==> src/rtl/shadow_ray_dispatcher.sv <==
`default_nettype none
// shadow_ray_dispatcher: in-order record buffer that sends hit records through occlusion
// traversal, attenuates occluded colours and forwards every record downstream. Rev 1.0
module shadow_ray_dispatcher #(
  parameter int DATA_W       = 512,
  parameter int COLOR_LSB    = 0,
  parameter int CH_W         = 8,
  parameter int DEPTH        = 4,
  parameter int SHADOW_SCALE = 128
) (
  input  logic              clk,
  input  logic              reset,
  input  logic              add_input,
  input  logic [DATA_W-1:0] input_data,
  input  logic              input_hit,
  output logic              fifo_full,
  output logic              trav_strobe,
  output logic [DATA_W-1:0] trav_ray,
  input  logic              trav_busy,
  input  logic              trav_valid,
  input  logic              trav_occluded,
  input  logic              output_fifo_full,
  output logic              valid,
  output logic [DATA_W-1:0] out
);

  localparam int              AW         = $clog2(DEPTH);
  localparam int              CW         = $clog2(DEPTH + 1);
  localparam logic [CW-1:0]   FULL_COUNT = CW'(DEPTH);
  localparam logic [CH_W-1:0] SCALE      = CH_W'(SHADOW_SCALE);

  typedef enum logic [2:0] {
    IDLE  = 3'd0,
    ISSUE = 3'd1,
    WAIT  = 3'd2,
    SHADE = 3'd3,
    DONE  = 3'd4
  } state_t;

  state_t state, state_next;

  logic [DATA_W-1:0] fifo_data [DEPTH];
  logic [DEPTH-1:0]  fifo_hit;
  logic [AW-1:0]     rd_ptr, wr_ptr;
  logic [CW-1:0]     count, count_next;
  logic              push, pop;

  logic [DATA_W-1:0] work, work_next;
  logic [DATA_W-1:0] out_next, trav_ray_next;
  logic              valid_next;
  logic [DATA_W-1:0] shaded;
  logic [3*CH_W-1:0] shaded_color;

  // ---------------- input FIFO ----------------
  assign push       = add_input && !fifo_full;
  assign count_next = count + CW'(push) - CW'(pop);

  always_ff @(posedge clk) begin
    if (reset) begin
      rd_ptr    <= '0;
      wr_ptr    <= '0;
      count     <= '0;
      fifo_full <= 1'b0;
    end else begin
      if (push) wr_ptr <= wr_ptr + AW'(1);
      if (pop)  rd_ptr <= rd_ptr + AW'(1);
      count     <= count_next;
      fifo_full <= (count_next == FULL_COUNT);
    end
  end

  // Storage needs no reset: pointers and count decide what is live.
  always_ff @(posedge clk) begin
    if (push) begin
      fifo_data[wr_ptr] <= input_data;
      fifo_hit[wr_ptr]  <= input_hit;
    end
  end

  // ---------------- colour attenuation ----------------
  for (genvar i = 0; i < 3; i++) begin : g_ch
    logic [2*CH_W-1:0] product;
    logic [CH_W-1:0]   unused_frac;
    assign product = {{CH_W{1'b0}}, work[COLOR_LSB + i*CH_W +: CH_W]} * {{CH_W{1'b0}}, SCALE};
    assign {shaded_color[i*CH_W +: CH_W], unused_frac} = product;
  end

  always_comb begin
    shaded = work;
    shaded[COLOR_LSB +: 3*CH_W] = shaded_color;
  end

  // ---------------- control FSM ----------------
  always_ff @(posedge clk) begin
    if (reset) begin
      state    <= IDLE;
      work     <= '0;
      out      <= '0;
      trav_ray <= '0;
      valid    <= 1'b0;
    end else begin
      state    <= state_next;
      work     <= work_next;
      out      <= out_next;
      trav_ray <= trav_ray_next;
      valid    <= valid_next;
    end
  end

  always_comb begin
    state_next    = state;
    work_next     = work;
    out_next      = out;
    trav_ray_next = trav_ray;
    valid_next    = 1'b0;
    trav_strobe   = 1'b0;
    pop           = 1'b0;
    case (state)
      IDLE: begin
        if (count != '0) begin
          pop       = 1'b1;
          work_next = fifo_data[rd_ptr];
          if (fifo_hit[rd_ptr]) begin
            trav_ray_next = fifo_data[rd_ptr];
            state_next    = ISSUE;
          end else begin
            state_next = DONE;
          end
        end
      end
      ISSUE: begin
        if (!trav_busy) begin
          trav_strobe = 1'b1;
          state_next  = WAIT;
        end
      end
      WAIT: begin
        if (trav_valid) state_next = trav_occluded ? SHADE : DONE;
      end
      SHADE: begin
        work_next  = shaded;
        state_next = DONE;
      end
      DONE: begin
        if (!output_fifo_full) begin
          out_next   = work;
          valid_next = 1'b1;
          state_next = IDLE;
        end
      end
      default: state_next = IDLE;
    endcase
  end

endmodule
`default_nettype wire
==> config.mk <==
export PLATFORM = ihp-sg13g2
export DESIGN_NAME = shadow_ray_dispatcher
export DESIGN_NICKNAME = d
export VERILOG_FILES = /design/src/rtl/shadow_ray_dispatcher.sv
export SDC_FILE = /design/constraint.sdc
export NUM_CORES = 2
export LEC_CHECK = 0
export ABC_AREA = 1
export BUFFER_PORTS_ARGS = -buffer_cell sg13g2_buf_2
export CORE_MARGIN = 18
export CORE_UTILIZATION = 45
export CTS_BUF_LIST = sg13g2_buf_8
export CTS_CLUSTER_DIAMETER = 60
export DETAILED_ROUTE_END_ITERATION = 6
export PLACE_DENSITY = 0.65
export SYNTH_ARGS = -nofsm -noshare
export SYNTH_HDL_FRONTEND = slang
export SYNTH_SLANG_ARGS = --single-unit
==> constraint.sdc <==
create_clock -name clk -period 3.71 [get_ports clk]
set_clock_uncertainty 0.2 [all_clocks]
set_input_delay 0.371 -clock clk [delete_from_list [all_inputs] [get_ports clk]]
set_output_delay 0.371 -clock clk [all_outputs]
set_load 0.02 [all_outputs]
# --- Word-level counts from Yosys, hierarchy flattened ---
# Memory sizes are Yosys's and may differ from the RTL's. A register that Yosys moved wholly into a read port is not among the register bits.
# Cells that the tools add are included.
# W data, S select, Z words.
totals:
  register_bits: 1552
  ram_bits: 2048
  out_inout_bits: 1027
  wordCells: 66
  memories: 1
memory_table:
  columns: ["name", "words", "width", "rd", "rd_ports_with_merged_regs", "write_ports", "line_no", "source"]
  rows:
  - ["fifo_data", 4, 512, 1, 1, 1, "42", "logic [DATA_W-1:0] fifo_data [DEPTH];"]
op_classes:
  add_sub_neg: 4
  n_lt_le_gt_ge: 3
  n_eq_ne: 9
  mux: 23
  bitwise_logic: 3
  reduce_logical: 12
ops:
  columns: ["cell", "n"]
  rows:
  - ["$pmux W512 S2", 1]
  - ["$mux W512", 1]
  - ["$mux W3", 6]
  - ["$pmux W3 S5", 1]
  - ["$mux W1", 9]
  - ["$ne A2 B2 Y1 const B", 4]
  - ["$eq A3 B2 Y1 const B", 2]
  - ["$eq A3 B3 Y1 const B", 2]
  - ["$lt A2 B3 Y1 const B", 2]
  - ["$reduce_and A3 Y1", 2]
  - ["$add A2 B1 Y2 const B", 2]
  - ["$bwmux W4", 1]
  - ["$mux W2", 2]
  - ["$reduce_and A2 Y1", 2]
  - ["$reduce_and A4 Y1", 1]
  - ["$add A3 B1 Y3", 1]
  - ["$eq A3 B1 Y1 const B", 1]
  - ["$logic_not A3 Y1", 1]
  - ["$not A1 Y1", 3]
  - ["$reduce_bool A3 Y1", 1]
  - ["$sub A3 B1 Y3", 1]
  - ["$bmux W1 S2", 1]
  - ["$demux W1 S2", 1]
  - ["$ge A2 B1 Y1 const B", 1]
  - ["4 further kinds", 5]

# --- Longest topological paths before layout ---
depth:
  ltp_word: 5
  mapped_depth: 16
  mapped_depth_nobuf: 10

# --- Least setup slack after synthesis ---
# OpenSTA, ideal clock, no wires.
synth_path:
  path_kind: "reg2reg"
  from: "register state[2]"
  to: "register trav_ray[338] (read register of fifo_data)"
  setup_time_ns: 0.122
  t_arrival_ns: 1.233
  path_slack_ns: 2.155
  stages_incl_launch_ff: 16
  n_path_buf: 8
  synth_period_minus_slack_ns: 1.555
  path_cell_list: "dfrbpq_1 > buf_8 > nor3_2 > nand2_2 > buf_8 > inv_4 > buf_8 > nand2_2 > buf_8 > inv_4 > buf_16 > buf_16 > buf_16 > buf_16 > o21ai_1 > a21oi_2"
synth_between:
  elab_chain_len: 2
synth_rtl:
  columns: ["element", "line_no", "source"]
  rows:
  - ["start: declaration", "40", "state_t state, state_next;"]
  - ["start signal: assignment", "102", "state <= state_next;"]
  - ["$logic_not A3 Y1", "118", "case (state)"]
  - ["$reduce_and A3 Y1 (no source line)", null, null]
  - ["end: declaration", "18", "output logic [DATA_W-1:0] trav_ray,"]
# Every way passes these cells.
# A chain may end at the register's enable or synchronous reset.

==> results.sh <==
export IMPL_status="finished, violations left"
export IMPL_violations="fanout limit"
export IMPL_hold_viol_final=0
export IMPL_yosysTopAreaCellShare_pct=61.7
export IMPL_postCtsSetupRepairBufs=0
export IMPL_first_iter_violations=7846
export IMPL_insertion_delay_ns=0.64
export IMPL_synth_top_area_cell="dfrbpq_1"
export IMPL_path_cells="dlygate4sd3_1 -> dlygate4sd3_1 -> buf_2 -> inv_1 -> buf_8 -> buf_1 -> buf_1 -> buf_1 -> buf_1 -> o21ai_1 -> a21oi_1 -> dlygate4sd3_1"
export IMPL_cp_end_kind="flip-flop"
export IMPL_cts_tree="built"
export IMPL_nets=23900
export IMPL_synth_area_top_cells="dfrbpq_1, o21ai_1, a21oi_1"
export IMPL_ir_drop_v=0.0222
export IMPL_drive_above_1_share_pct=10.7
export IMPL_clockBufferDepth=5
export IMPL_drv_fanout=4
export IMPL_crit_required_ns=4.04
export IMPL_combPwrFrac_pct=24.6
export IMPL_drt_metal2_wl_mm=349
export IMPL_cts_sinks=3602
export IMPL_period_share_pct=83.5
export IMPL_wl_metal4_mm=24.1
export IMPL_fin_ws_ns=0.611
export IMPL_vias_per_cell=5.58
export IMPL_critPathLaunch="reset"
export IMPL_synth_seq_area_share_pct=61.7
export IMPL_synthCells=16000
export IMPL_path_class="primary input to flip-flop"
export IMPL_synth_most_common_cell="dfrbpq_1"
export IMPL_p_leak_uw=19.2
export IMPL_grt_util_all_layers_pct=12.2
export IMPL_hp_class="flip-flop to flip-flop"
export IMPL_netlist_top_cells_count="dfrbpq_1, o21ai_1, a21oi_1"
export IMPL_tapCellCount=0
export IMPL_netlist_area_um2=286000
export IMPL_grt_max_degree=17
export IMPL_worstPathArrival_ns=3.43
export IMPL_htreeDepth=7
export IMPL_placeableCoreArea_um2=632000
export IMPL_synth_flop_cell="dfrbpq_1"
export IMPL_avgSynthCellArea_um2=17.9
export IMPL_grt_antenna_before_repair=25
export IMPL_drcViolationCount=0
export IMPL_path_max_fanout=7
export IMPL_max_slew_margin_rel_pct=72.0
export IMPL_slowest_stage="inv_1"
export IMPL_min_period_ns=3.10
export IMPL_critPathBufInv=10
export IMPL_die_h_um=833
export IMPL_syn_to_final_growth_pct=26.1
export IMPL_switching_share_pct=27.5
export IMPL_grt_pass1_vias=131000
export IMPL_io_pins=1547
export IMPL_finalPower_uw=142000
export IMPL_wl_per_cell_um=29.4
export IMPL_dr_wl_metal3_mm=319
export IMPL_grt_ovfl_total=0
export IMPL_num_vias=132000
export IMPL_timing_max_cap_violations=0
export IMPL_power_share_clock_pct=17.9
export IMPL_hpwlAfterDp_mm=543
export IMPL_ys_ff_latch=3602
export IMPL_p_int_uw=103000
export IMPL_cp_top_family="buffers and inverters"
export IMPL_ant_nets=0
export IMPL_final_cell_count_no_fill=23600
export IMPL_pre_cts_slack_ns=0.580
export IMPL_cts_clk_slew_worst_paths_ns=0.03
export IMPL_die_area_um2=694000
export IMPL_seq_power_share_pct=57.4
export IMPL_start_util_pct=45.2
export IMPL_p_switching_uw=39000
export IMPL_rr_startpoint="rd_ptr[0]"
export IMPL_finalMaxSlewViolations=0
export IMPL_globalplace_congestion=0.578
export IMPL_max_freq_mhz=323
export IMPL_finalSetupTns_ns=0
export IMPL_hold_start="out[95]"
export IMPL_cts_made_buffers=687
export IMPL_grt_pass1_wl_mm=991
export IMPL_yosysWarnings=1
export IMPL_cp_common_cell="buf_1"
export IMPL_synth_distinct_cells=28
export IMPL_rows=210
export IMPL_critPathLaunchType="primary input"
export IMPL_routed_wl_mm=693
export IMPL_port_buffers=1546
export IMPL_powerDensity_nw_per_um2=394
export IMPL_die_w_um=833
export IMPL_max_stage_delay_ns=0.43
export IMPL_first_pass_iters=5
export IMPL_tightestPinTransition_ns=0.702
export IMPL_cts_root_buf="buf_8"
export IMPL_setup_viol=0
export IMPL_rsz0062_at_grt="no"
export IMPL_post_place_cells=21800
-- layer usage --
| layer | share of wire (%) | track usage, % | vias to the layer above |
|---|---|---|---|
| Metal1 | - | - | 67900 |
| Metal4 | 3.5 | 0.326 | 58 |
| Metal5 | 0.079 | 0.00530 | - |
| Metal3 | 46 | 20.9 | 2777 |
| Metal2 | 50 | 28.2 | 60900 |
-- sequential cells by signal, indices dropped and copies added (netlist names), named ones only --
signal	cells
fifo_data	2048
out	512
trav_ray	512
work	512
fifo_hit	4
count	3
state	3
rd_ptr	2
wr_ptr	2
fifo_full	1
valid	1
-- power groups by stage --
stage	clock network, uW	registers (uW)	logic (uW)
2_1_floorplan	0	81200	22000
3_3_place_gp	0	81700	33200
3_5_place_dp	0	81900	34000
4_1_cts	25600	81500	34700
5_1_grt	27100	82600	38800
6_report	25500	81500	34900
-- placed cells by master (no fill, tap or decap), drive strengths merged --
cell         netlist  routed
inv             1604    1731
nand3b             2       2
tiehi              1    3602
nand2           1685    1685
o21ai           3200    3200
nor2b              9       9
nor2             585     585
a22oi            447     447
dfrbpq          3602    3602
nand2b           414     414
antennanp          0       3
nand3             12      12
nor3               9       9
a21oi           2636    2636
nor4               2       2
a221oi            15      15
xor2               2       2
buf             1338    4288
dlygate4sd3        0     926
mux2             416     416
xnor2              2       2
-- cell families after synthesis --
| group | share of synthesized area (%) |
|---|---|
| flops | 61.7 |
| compound gates | 20.4 |
| mux | 2.64 |
| xor+xnor | 0.0203 |
| buf+inv | 8.03 |
| simple gates | 7.20 |
| other cells | 0.00254 |
-- timing repair --
item / in CTS / in global routing
gates resized for setup: 0 / 0
endpoints found under the hold margin: 2083 / 673
hold buffers: 710 / 216
-- per-stage QoR --
stage | utilization, % | hold WS [ns] | area, um^2
finish | 57.0 | 0.0830 | 360000
global route | 57.0 | -0.0105 | 360000
CTS | 56.5 | 0.000856 | 357000
detailed placement | 51.8 | 0.0772 | 327000
global placement | 51.8 | 0.0747 | 327000
floorplan | - | 0.0676 | 312000
-- worst reg2reg max path, stage delays in order, from the launching register on --
cell,delay (ns)
dfrbpq_1,0.21
inv_2,0.07
nand2_1,0.06
a22oi_1,0.51
nand2_2,0.35
inv_4,0.24
buf_8,0.20
buf_8,0.12
buf_1,0.26
buf_1,0.19
buf_1,0.14
buf_1,0.15
o21ai_1,0.08
a21oi_1,0.07
-- area by class of cell --
type	count	area, um^2
Antenna cell	3	16.3
Clock buffer	730	17200
Clock inverter	127	934
Fill cell	33400	272000
Inverter	1604	8750
Multi-Input combinational cell	9436	86400
Sequential cell	3602	176000
Tie cell	3602	26100
Timing Repair Buffer	4484	44500
-- final timing paths --
check	to	cells after the start	slack [ns]
worst min register to register	out[95]	2	0.08
worst max register to register	trav_ray[448]	13	0.73
worst min-delay path	out[95]	2	0.08
worst max-delay path	state[0]	12	0.61
No activity file was read; power rests on OpenSTA's default activity.
